**src/rtl/fetch_pkg.sv**
```systemverilog
// Shared types and constants for the instruction fetch unit.
package fetch_pkg;

  localparam int XLEN         = 32;
  localparam int FETCH_QDEPTH = 2;
  localparam logic [XLEN-1:0] INSTR_NOP = 32'h0000_0013;

  typedef struct packed {
    logic [XLEN-1:0] pc;
    logic [XLEN-1:0] instr;
  } fetch_entry_t;

  // Clears the byte-offset bits so the PC can never become misaligned.
  function automatic logic [XLEN-1:0] align_pc(input logic [XLEN-1:0] addr);
    return addr & ~32'h3;
  endfunction

endpackage

```
**src/rtl/fetch_queue.sv**
```systemverilog
// Two-entry FIFO of fetch entries; flush beats push, head holds its last value when empty.
module fetch_queue
  import fetch_pkg::*;
(
  input  logic         clk,
  input  logic         rst,
  input  logic         push,
  input  fetch_entry_t push_data,
  input  logic         pop,
  input  logic         flush,
  output logic [1:0]   count,
  output fetch_entry_t head
);

  fetch_entry_t e0_q;
  fetch_entry_t e1_q;
  logic [1:0]   count_q;
  logic [1:0]   count_d;
  logic         do_push;
  logic         do_pop;
  logic         e0_load_new;
  logic         e0_load_e1;
  logic         e1_load_new;

  assign do_pop  = pop && (count_q != 2'd0);
  assign do_push = push && ((count_q < 2'(FETCH_QDEPTH)) || do_pop);

  // Entry 0 is always the head; a pop from a full queue shifts entry 1 forward.
  assign e0_load_new = do_push && ((count_q == 2'd0) || ((count_q == 2'd1) && do_pop));
  assign e0_load_e1  = do_pop && (count_q == 2'd2);
  assign e1_load_new = do_push && (((count_q == 2'd1) && !do_pop) || (count_q == 2'd2));

  // NOTE: every signal driven from always_comb gets a default first so no latch is inferred.
  always_comb begin
    count_d = count_q;
    if (do_push && !do_pop) count_d = count_q + 2'd1;
    else if (do_pop && !do_push) count_d = count_q - 2'd1;
  end

  // NOTE: sequential state uses non-blocking assignments so every register samples pre-edge values.
  always_ff @(posedge clk) begin
    if (rst) begin
      count_q <= 2'd0;
      e0_q    <= '0;
    end else if (flush) begin
      count_q <= 2'd0;
    end else begin
      count_q <= count_d;
      if (e0_load_new)     e0_q <= push_data;
      else if (e0_load_e1) e0_q <= e1_q;
    end
  end

  // NOTE: entry 1 has no reset; it is never visible before being written, so only the head needs one.
  always_ff @(posedge clk) begin
    if (!flush && e1_load_new) e1_q <= push_data;
  end

  assign count = count_q;
  assign head  = e0_q;

endmodule

```
**src/rtl/instr_fetch.sv**
```systemverilog
// Instruction fetch unit: PC, imem read port, redirect handling and 2-entry fetch queue.
// Optional performance counters are built only when FETCH_PERF_EN is defined.
module instr_fetch
  import fetch_pkg::*;
#(
  parameter logic [XLEN-1:0] RESET_PC = 32'h0000_0000
) (
  input  logic            clk,
  input  logic            rst,
  output logic [XLEN-1:0] imem_addr,
  input  logic [XLEN-1:0] imem_instr,
  input  logic            redirect_valid,
  input  logic [XLEN-1:0] redirect_pc,
  output logic            out_valid,
  input  logic            out_ready,
  output logic [XLEN-1:0] out_pc,
  output logic [XLEN-1:0] out_instr,
  output logic [XLEN-1:0] perf_fetched,
  output logic [XLEN-1:0] perf_stall
);

  logic [XLEN-1:0] pc_q;
  logic [1:0]      count;
  fetch_entry_t    head;
  fetch_entry_t    new_entry;
  logic            pop;
  logic            space;
  logic            push;
  logic            stall;

  assign pop   = out_valid && out_ready;
  assign space = (count < 2'(FETCH_QDEPTH)) || pop;
  assign push  = !redirect_valid && space;
  assign stall = !redirect_valid && !space;

  assign new_entry = '{pc: pc_q, instr: imem_instr};

  always_ff @(posedge clk) begin
    if (rst)                 pc_q <= RESET_PC;
    else if (redirect_valid) pc_q <= align_pc(redirect_pc);
    else if (space)          pc_q <= pc_q + 32'd4;
  end

  // A pop coinciding with a redirect is still consumed by decode; the flush drops the rest.
  fetch_queue u_queue (
    .clk       (clk),
    .rst       (rst),
    .push      (push),
    .push_data (new_entry),
    .pop       (pop),
    .flush     (redirect_valid),
    .count     (count),
    .head      (head)
  );

  assign imem_addr = pc_q;
  assign out_valid = (count != 2'd0);
  assign out_pc    = head.pc;
  assign out_instr = head.instr;

`ifdef FETCH_PERF_EN
  logic [XLEN-1:0] fetched_q;
  logic [XLEN-1:0] stall_q;

  always_ff @(posedge clk) begin
    if (rst) begin
      fetched_q <= '0;
      stall_q   <= '0;
    end else begin
      if (push)  fetched_q <= fetched_q + 32'd1;
      if (stall) stall_q   <= stall_q + 32'd1;
    end
  end

  assign perf_fetched = fetched_q;
  assign perf_stall   = stall_q;
`else
  logic unused_stall;
  assign unused_stall = stall;
  assign perf_fetched = '0;
  assign perf_stall   = '0;
`endif

endmodule

```
**config.mk**
```make
export PLATFORM = asap7
export DESIGN_NAME = instr_fetch
export DESIGN_NICKNAME = d
export VERILOG_FILES = /design/src/rtl/fetch_pkg.sv /design/src/rtl/fetch_queue.sv /design/src/rtl/instr_fetch.sv
export SDC_FILE = /design/constraint.sdc
export NUM_CORES = 1
export LEC_CHECK = 0
export ABC_CLOCK_PERIOD_IN_PS = 460
export BUFFER_PORTS_ARGS = -buffer_cell BUFx2_ASAP7_75t_R
export CAP_MARGIN = 40
export CORE_AREA = 0.8 0.8 17.1 17.3
export CORNER = BC
export CTS_CLUSTER_SIZE = 25
export DETAILED_ROUTE_END_ITERATION = 10
export DIE_AREA = 0 0 17.9 18.1
export GPL_TIMING_DRIVEN = 1
export PLACE_DENSITY = 0.83
export SETUP_SLACK_MARGIN = 15.0
export SLEW_MARGIN = 20
export SYNTH_ARGS = -nofsm -noshare
export SYNTH_HDL_FRONTEND = slang
export SYNTH_HIERARCHICAL = 1
export SYNTH_MINIMUM_KEEP_SIZE = 0
export SYNTH_SLANG_ARGS = --single-unit
```
**constraint.sdc**
```tcl
# times in ps, capacitances in fF
create_clock -name clk -period 460 [get_ports clk]
set_input_delay 23 -clock clk [delete_from_list [all_inputs] [get_ports clk]]
set_output_delay 23 -clock clk [all_outputs]
set_load 2 [all_outputs]
```
==> key figures, run 1 <==
Die
  – Core ar.: 268 um2
  – Rows: 61
  – Die Wd: 17.9 um
  – Initial Util: 49.5%
  – I/O pins: 229
  – Die area: 324 um2
  – Die height: 18.1 um

Yosys
  – Avg Cell Area, Syn: 0.134 um2
  – Ranking of synthesized cells by area: DFFHQNx1, AO211x2, AOI211x1
  – Post-synth top area share: 35.2%
  – Post-synthesis register bit count: 160
  – Seq/Total Area, Yosys: 35.2%
  – Synth Instances: 988
  – Ys flop type: DFFHQNx1
  – Cell Area, Synth: 132 um2
  – Most numerous cell in the Yosys netlist: INVx1
  – Dominant cell type by area after synthesis: DFFHQNx1
  – Ys async rst share: 0%
  – Post-synth top cells: INVx1, DFFHQNx1, BUFx2
  – Count of different cell masters after synthesis: 32
  – Yosys Warn Count: 33

STA
  – Slew HR: 49.8%
  – Worst Tran Pin Value: 161 ps
  – Clk_skew: 6.08 ps
  – Hold Slack: 0.489 ps
  – Period Utilization, post-route: 77.2%
  – Minimum clock period after layout: 355 ps
  – Fin. Hold Viols: 0
  – Setup TNS: 0 ps
  – Final Max Tran Viols: 0
  – Max Clock Freq: 2820 MHz
  – Final WS setup: 105 ps
  – Final setup fails: 0
  – RSZ-0062 raised after global routing: false

GRT
  – Pin count of the biggest net entering global routing: 81
  – Global-route wire length before repair: 4660 um
  – Number of global-route vias before repair: 9,464
  – Overall Global Routing Usage: 11.0%
  – Grt total ovfl: 0

Flow run
  – Max-Cap Viols: 0

Routing
  – Top routing layer in use: M5
  – DR DRC count: 0
  – 1st-iter DRT viols: 179
  – WL M3: 1410 um
  – M2 wire length: 1150 um
  – Drt total wl: 2960 um
  – Vias: 9,949
  – WL/cell: 2.16 um
  – Vias per cell: 7.25
  – Router iterations before antenna repair: 4
  – Routed wl M4: 281 um
  – Antenna-violating nets left: 0

Setup path
  – CP max FO: 53
  – WP buf/inv: 2
  – Crit path launch type: flop
  – Setup CP Type: reg2reg
  – CP max stage delay: 55 ps
  – CP Cell Sequence: INVx1, OR2x2, AND2x2, OR2x2, OR2x2, AOI21x1, BUFx6f, OA21x2
  – Signal arrival time at the worst endpoint: 409 ps
  – Crit. End Element: flop
  – Worst path most repeated cell: OR2x2
  – CP delay by family, top: simple AND/OR/NAND/NOR gates
  – Critical-path top delay cell: OR2x2
  – CP Data Required Time: 514 ps

Worst hold path
  – HP Class: in2reg

Pwr
  – P_sw: 456 uW
  – Max VDD drop: 4290 uV
  – Sw Ratio: 28.1%
  – Logic pwr share: 21.1%
  – Flop pwr share: 43.8%
  – Part of the power in the clock network: 35.1%
  – Internal power: 1.17 mW
  – Total power: 1.62 mW
  – Leak: 85.0 nW
  – Power per cell area: 10,300 nW/um2

Cells and area
  – Layout Nets: 1,305
  – Area Growth Syn to Fin: 19.2%
  – N_diodes: 0
  – Post-layout util: 59.0%
  – Share of cells above drive strength 1: 47.5%

Placed design
  – Worst slack, placed: 121 ps
  – Port bufs: 160
  – Routability cong.: 0.541
  – DP Wirelength: 1830 um

Clock tree
  – Worst-path clk slew: 13 ps
  – Setup bufs post-CTS: 0
  – Htree depth: 4
  – Cts bufs inserted: 17
  – CTS Root Cell: BUFx4
  – Clock buffer depth: 2
  – Clk Latency, worst-skew pair: 66 ps
  – CTS tree: built
  – Clk sinks: 160

Status
  – Status: complete, no violations
==> per-layer routing <==
| layer | GRT usage, % | vias to the layer above |
|---|---|---|
| M7 | 0 | - |
| M6 | 0 | 0 |
| M3 | 21.8 | 718 |
| M4 | 2.98 | 148 |
| M2 | 25.4 | 5285 |
| M5 | 3.39 | 0 |
| M1 | - | 3798 |
==> worst register-to-register path, stage delays in order, from the launching register on <==
cell	delay (ps)
DFFHQNx1	45
INVx1	28
OR2x2	25
AND2x2	17
OR2x2	19
OR2x2	55
AOI21x1	57
BUFx6f	31
OA21x2	69
==> repair_timing <==
action	4_1_cts	5_1_grt
hold buffers	130	7
endpoints found under the setup margin	0	0
resized for setup	0	0
hold endpoints to repair	94	7
==> worst paths after layout <==
path | startpoint | end | slack [ps] | cells past startpoint
worst max-delay path | u_queue/count[1] | u_queue/e1_q[36] | 105 | 8
worst min-delay path | imem_instr[27] | u_queue/head[27] | 0.5 | 5
worst max register to register | u_queue/count[1] | u_queue/e1_q[36] | 105 | 8
worst min register to register | u_queue/head[62] | u_queue/head[62] | 40 | 1
==> power by group through the flow <==
stage | clock [mW] | combinational [mW] | sequential, mW
after floorplan | 0 | 0.270 | 0.720
after global placement | 0 | 0.311 | 0.725
after detailed placement | 0 | 0.314 | 0.726
after CTS | 0.571 | 0.340 | 0.711
after global routing | 0.589 | 0.359 | 0.716
final | 0.569 | 0.343 | 0.711
==> flip-flops by register name (all words and copies together), names as in the netlist <==
name / flops
imem_addr: 30
u_queue/head: 64
u_queue/e1_q: 64
u_queue/count: 2
==> per-stage QoR <==
| step | instance area, um2 | instances |
|---|---|---|
| 4_1_cts | 157 | 1365 |
| 3_5_place_dp | 142 | 1203 |
| 5_1_grt | 158 | 1372 |
| 2_1_floorplan | 135 | 1057 |
| 6_report | 158 | 1372 |
| 3_3_place_gp | 141 | 1200 |
==> kinds of logic (layout without fill, tap and decap cells) <==
| logic type | count (synthesis) | after routing | share of synthesized area [%] |
|---|---|---|---|
| AO/OA/AOI/OAI | 388 | 388 | 41.7 |
| XOR/XNOR | 6 | 6 | 0.727 |
| buffers and inverters | 314 | 507 | 14.0 |
| flip-flops | 160 | 160 | 35.2 |
| other | 1 | 70 | 0.0330 |
| AND/OR/NAND/NOR | 119 | 119 | 8.30 |
==> cells in the final DEF, fill, tap and decap left out, drive strengths merged <==
cell,instances
OAI21,10
AND3,21
OR5,3
AND4,3
CKINVDC,1
NOR3,2
AOI21,70
OA21,72
AND2,17
NOR2,11
OA211,72
AO32,11
AO21,19
AO221,4
OR4,12
BUF,332
OA31,1
TIELO,70
AO31,1
OR2,13
DFFHQN,160
INV,174
AO211,64
AOI211,64
OR3,25
AND5,1
NAND2,11
XNOR2,6
==> final cells by class <==
| class | instances | area, um2 |
|---|---|---|
| Tap cell | 122 | 3.56 |
| Sequential cell | 160 | 46.7 |
| Tie cell | 70 | 3.06 |
| Multi-Input combinational cell | 513 | 67.2 |
| Clock buffer | 23 | 5.15 |
| Clock inverter | 9 | 1.17 |
| Timing Repair Buffer | 309 | 23.8 |
| Fill cell | 1228 | 110 |
| Inverter | 166 | 7.26 |
(Power assumes the default switching activity.)
==> run 2: changes to the inputs <==
- ABC_CLOCK_PERIOD_IN_PS: 460 -> 320
- CORE_AREA: 0.8 0.8 17.1 17.3 -> 0.8 0.8 17.2 17.4
- DIE_AREA: 0 0 17.9 18.1 -> 0 0 18 18.2
- PLACE_DENSITY: 0.83 -> 0.85
- clock period: 460 -> 320 ps (I/O delays scaled with it)
==> run 2 against run 1 <==
Critical path depth decreased by 1. Clock skew decreased by 1.8 ps. Hold slack improved by 1.6 ps. Critical path type unchanged. Largest cell class unchanged.
==> key figures, run 2 (synthesis gave the netlist of run 1 again) <==
Die
  – I/O pins: 229
  – Rows: 61
  – Initial Util: 49.1%
  – Die Wd: 18 um
  – Die area: 328 um2
  – Core ar.: 269 um2
  – Die height: 18.2 um

Setup path
  – CP max FO: 128
  – Crit. End Element: flop
  – Worst path most repeated cell: OA211x2
  – CP delay by family, top: compound AO/OA/AOI/OAI gates
  – CP max stage delay: 54 ps
  – Signal arrival time at the worst endpoint: 352 ps
  – CP Data Required Time: 366 ps
  – Setup CP Type: reg2reg
  – Crit path launch type: flop
  – Critical-path top delay cell: OA211x2
  – CP Cell Sequence: INVx1, NAND2x1, AND2x2, OA211x2, BUFx24, OA211x2, AOI211x1
  – WP buf/inv: 2

Cells and area
  – Leading cell type in the layout, fill and taps excluded: BUFx2
  – Area Growth Syn to Fin: 18.9%
  – Share of cells above drive strength 1: 48.1%
  – N_diodes: 0
  – Commonest cells after routing, fill and taps aside: BUFx2, INVx1, DFFHQNx1
  – Layout Nets: 1,321
  – Post-Layout Inst Area: 157 um2

STA
  – Hold Slack: 2.04 ps
  – Final setup fails: 0
  – Period Utilization, post-route: 95.7%
  – Max Clock Freq: 3270 MHz
  – Slew HR: 25.3%
  – Worst Tran Pin Value: 239 ps
  – Setup TNS: 0 ps
  – Final Max Tran Viols: 0
  – Clk_skew: 4.24 ps
  – RSZ-0062 raised after global routing: false
  – Minimum clock period after layout: 306 ps
  – Fin. Hold Viols: 0

Pwr
  – Leak: 84.4 nW
  – Power per cell area: 13,800 nW/um2
  – Max VDD drop: 6010 uV
  – Total power: 2.18 mW

Routing
  – Drt total wl: 2920 um
  – DR DRC count: 0
  – Router iterations before antenna repair: 4
  – 1st-iter DRT viols: 232
  – Vias per cell: 7.15
  – Vias: 9,917
  – Antenna-violating nets left: 0
  – WL/cell: 2.11 um

Clock tree
  – Htree depth: 4
  – Clk sinks: 160
  – CTS Root Cell: BUFx4
  – Cts bufs inserted: 17
  – Setup bufs post-CTS: 0
  – CTS tree: built
  – Clock buffer depth: 2
  – Clk Latency, worst-skew pair: 62 ps
  – Worst-path clk slew: 13 ps

GRT
  – Pin count of the biggest net entering global routing: 129
  – Number of global-route vias before repair: 9,525
  – Grt total ovfl: 0
  – Overall Global Routing Usage: 10.7%
  – Global-route wire length before repair: 4610 um

Worst hold path
  – HP Class: in2reg

Status
  – Status: complete, no violations

Placed design
  – Port bufs: 160
  – DP Area: 142 um2
  – DP Wirelength: 1830 um
  – Routability cong.: 0.523

Flow run
  – Max-Cap Viols: 0
[run 2: cell count changes in the layout (fill, tap and decap cells not counted)]
| cell | before | now |
|---|---|---|
| CKINVDCx5p33 | 1 | 0 |
| INVx3 | 1 | 5 |
| BUFx16f | 3 | 1 |
| BUFx4f | 2 | 1 |
| INVx5 | 3 | 2 |
| BUFx2 | 296 | 311 |
| BUFx3 | 4 | 10 |
| INVx6 | 4 | 1 |
| BUFx24 | 3 | 1 |
[run 2: timing repair]
action | 4_1_cts | 5_1_grt
endpoints found under the hold margin | 94 | 8
hold buffers | 140 | 8
resized for setup | 0 | 0
[run 2: final cells by class]
class	instances	area, um2
repair buffers	325	24.9
fillers	1286	112
clock inverters	8	0.685
flip-flops and latches	160	46.7
well taps	122	3.56
multi-input cells	513	67.2
tie cells	70	3.06
clock buffers	23	4.01
inverters	166	7.26
[run 2: stage by stage]
step | setup slack [ps] | std cells | util (%)
after floorplan | 58.6 | 1057 | -
after global placement | 54.1 | 1207 | 52.5
after detailed placement | 51.9 | 1208 | 52.6
after CTS | 49.8 | 1379 | 58.2
after global routing | 37.7 | 1387 | 58.4
final | 13.8 | 1387 | 58.4
[run 2: metal layers]
layer	up-vias	routed length [um]	track usage (%)
M2	5293	1100	24.5
M3	658	1440	22.2
M5	2	97	2.80
M4	135	282	2.71
M7	-	0	0
M6	0	0	0
M1	3829	-	-
[run 2: tightest hold or removal path: cells and delay by family]
kind	cells	cell delay (ps)
AOI/OAI and AO/OA	2	26
buffers and inverters	3	34
[run 2: final timing paths]
path,cells after the start,slack (ps),start,end
worst min-delay path,5,2,redirect_pc[13],imem_addr[13]
worst max register to register,7,14,u_queue/count[1],u_queue/head[35]
worst max-delay path,7,14,u_queue/count[1],u_queue/head[35]
worst min register to register,1,40,u_queue/head[57],u_queue/head[57]
[run 2: where the power goes]
part	internal [mW]	leakage, nW	switching, mW
logic	0.257	55.0	0.240
clock network	0.354	4.20	0.302
registers	0.948	25.2	0.0756
total	1.56	84.4	0.619
==> run 3: changes to the inputs <==
- ABC_CLOCK_PERIOD_IN_PS: 320 -> 270
- clock period: 320 -> 270 ps (I/O delays scaled with it)
==> run 3 against run 2 <==
First-iteration DRC count unchanged. Fmax up 24%. Clock power up 55%. Non-clock buffer count up 51. Flip-flop and latch count unchanged. Utilization up 2.5 points. Routed wire length up 6.6%. Count of clock-buffer cells in the layout up 4. Worst setup slack better by 8.7 ps. Cell count up 3.7%. Sequential share of layout area down 1.2 points. Hold slack better by 0.30 ps. Critical endpoint is now u_queue/head[33].
==> key figures, run 3 (synthesis gave the netlist of run 1 again) <==
STA
  – Slew HR: 51.7%
  – Final Max Tran Viols: 0
  – Period Utilization, post-route: 91.7%
  – Hold Slack: 2.34 ps
  – Max Clock Freq: 4040 MHz
  – Fin. Hold Viols: 0
  – Worst Tran Pin Value: 154 ps
  – Minimum clock period after layout: 248 ps
  – Final setup fails: 0
  – Clk_skew: 3.93 ps
  – RSZ-0062 raised after global routing: false
  – Setup TNS: 0 ps

GRT
  – Number of global-route vias before repair: 9,746
  – Global-route wire length before repair: 4770 um
  – Pin count of the biggest net entering global routing: 129
  – Grt total ovfl: 0
  – Overall Global Routing Usage: 11.1%

Cells and area
  – Commonest cells after routing, fill and taps aside: BUFx2, INVx1, DFFHQNx1
  – Leading cell type in the layout, fill and taps excluded: BUFx2
  – Share of cells above drive strength 1: 50.4%
  – N_diodes: 0
  – Area Growth Syn to Fin: 24.0%
  – Post-layout util: 60.9%
  – Layout Nets: 1,372

Routing
  – Drt total wl: 3120 um
  – Router iterations before antenna repair: 4
  – Vias: 10,300
  – Antenna-violating nets left: 0
  – Vias per cell: 7.18
  – DR DRC count: 0
  – 1st-iter DRT viols: 232
  – WL/cell: 2.16 um

Setup path
  – Critical Path Start: u_queue/count[1]
  – CP Data Required Time: 317 ps
  – Crit path launch type: flop
  – Crit. End Element: flop
  – Signal arrival time at the worst endpoint: 295 ps
  – Launching point of the worst reg2reg path: u_queue/count[1]
  – CP max FO: 33
  – Setup CP Type: reg2reg

Pwr
  – Max VDD drop: 7870 uV
  – Leak: 92.5 nW
  – Power per cell area: 17,300 nW/um2

Die
  – Initial Util: 49.1%
  – Core ar.: 269 um2
  – Rows: 61
  – Die area: 328 um2
  – Die height: 18.2 um
  – I/O pins: 229
  – Die Wd: 18 um

Placed design
  – DP Wirelength: 1910 um
  – Routability cong.: 0.532
  – Port bufs: 160

Clock tree
  – Clk Latency, worst-skew pair: 62 ps
  – CTS Root Cell: BUFx4
  – CTS tree: built
  – Clk sinks: 160
  – Htree depth: 4
  – Cts bufs inserted: 17
  – Clock buffer depth: 2
  – Worst-path clk slew: 12 ps

Status
  – Status: complete, no violations

Flow run
  – Max-Cap Viols: 0

Worst hold path
  – HP Class: in2reg
  – HP Start: imem_instr[22]
run 3: cell count changes in the layout (fill, tap and decap cells not counted), moves of 2 or more:
cell    previous run  this run
BUFx2            311       347
BUFx24             1         6
BUFx3             10        16
BUFx4f             1         3
BUFx6f             6        10
INVx3              5         1
run 3: final timing paths:
kind | depth (start not counted) | to | slack [ps]
hold / removal | 5 | u_queue/e1_q[22] | 2
setup reg to reg | 8 | u_queue/head[33] | 22
hold reg to reg | 1 | u_queue/head[55] | 40
setup / recovery | 8 | u_queue/head[33] | 22
run 3: where the power goes:
group          switching, mW  total, mW  internal [mW]
registers             0.0898       1.21           1.12
clock network          0.381       1.02          0.637
logic                  0.292      0.607          0.314
run 3: cell type report:
type | count | area (um2)
timing repair buffer | 376 | 29.6
clock inverter | 5 | 0.729
fill | 1254 | 105
inverter | 166 | 7.28
multi-input combinational | 513 | 67.3
sequential | 160 | 46.7
tap | 122 | 3.56
tie | 70 | 3.06
clock buffer | 27 | 5.96
run 3: layer usage:
| layer | up-vias | global-route usage [%] | routed length [um] |
|---|---|---|---|
| M2 | 5506 | 24.9 | 1150 |
| M1 | 3932 | - | - |
| M5 | 0 | 2.66 | 101 |
| M7 | - | 0 | 0 |
| M4 | 138 | 3.18 | 327 |
| M3 | 755 | 23.2 | 1540 |
| M6 | 0 | 0 | 0 |
run 3: through the flow:
step | power, mW | area (um2) | cells | setup slack, ps
2_1_floorplan | 1.69 | 135 | 1057 | 16.5
3_3_place_gp | 1.77 | 143 | 1213 | 17.9
3_5_place_dp | 1.78 | 143 | 1214 | 15.4
4_1_cts | 2.83 | 163 | 1429 | 15.7
5_1_grt | 2.90 | 164 | 1439 | 15.3
6_report | 2.84 | 164 | 1439 | 22.5
run 3: worst max-delay path, cell delays in order, from the launching register on:
cell	delay (ps)
DFFHQNx1	46
INVx2	16
OR2x2	20
AND2x2	17
OA211x2	32
AO21x2	28
BUFx6f	21
OA211x2	34
AOI211x1	11
run 3: repair_timing:
item                                    4_1_cts  5_1_grt
endpoints found under the setup margin       63       76
gates resized for setup                       3        7
endpoints found under the hold margin       102        3
hold buffers                                183        3
cloned                                        0        1
pin swaps                                     0        4
setup buffers                                 0        6
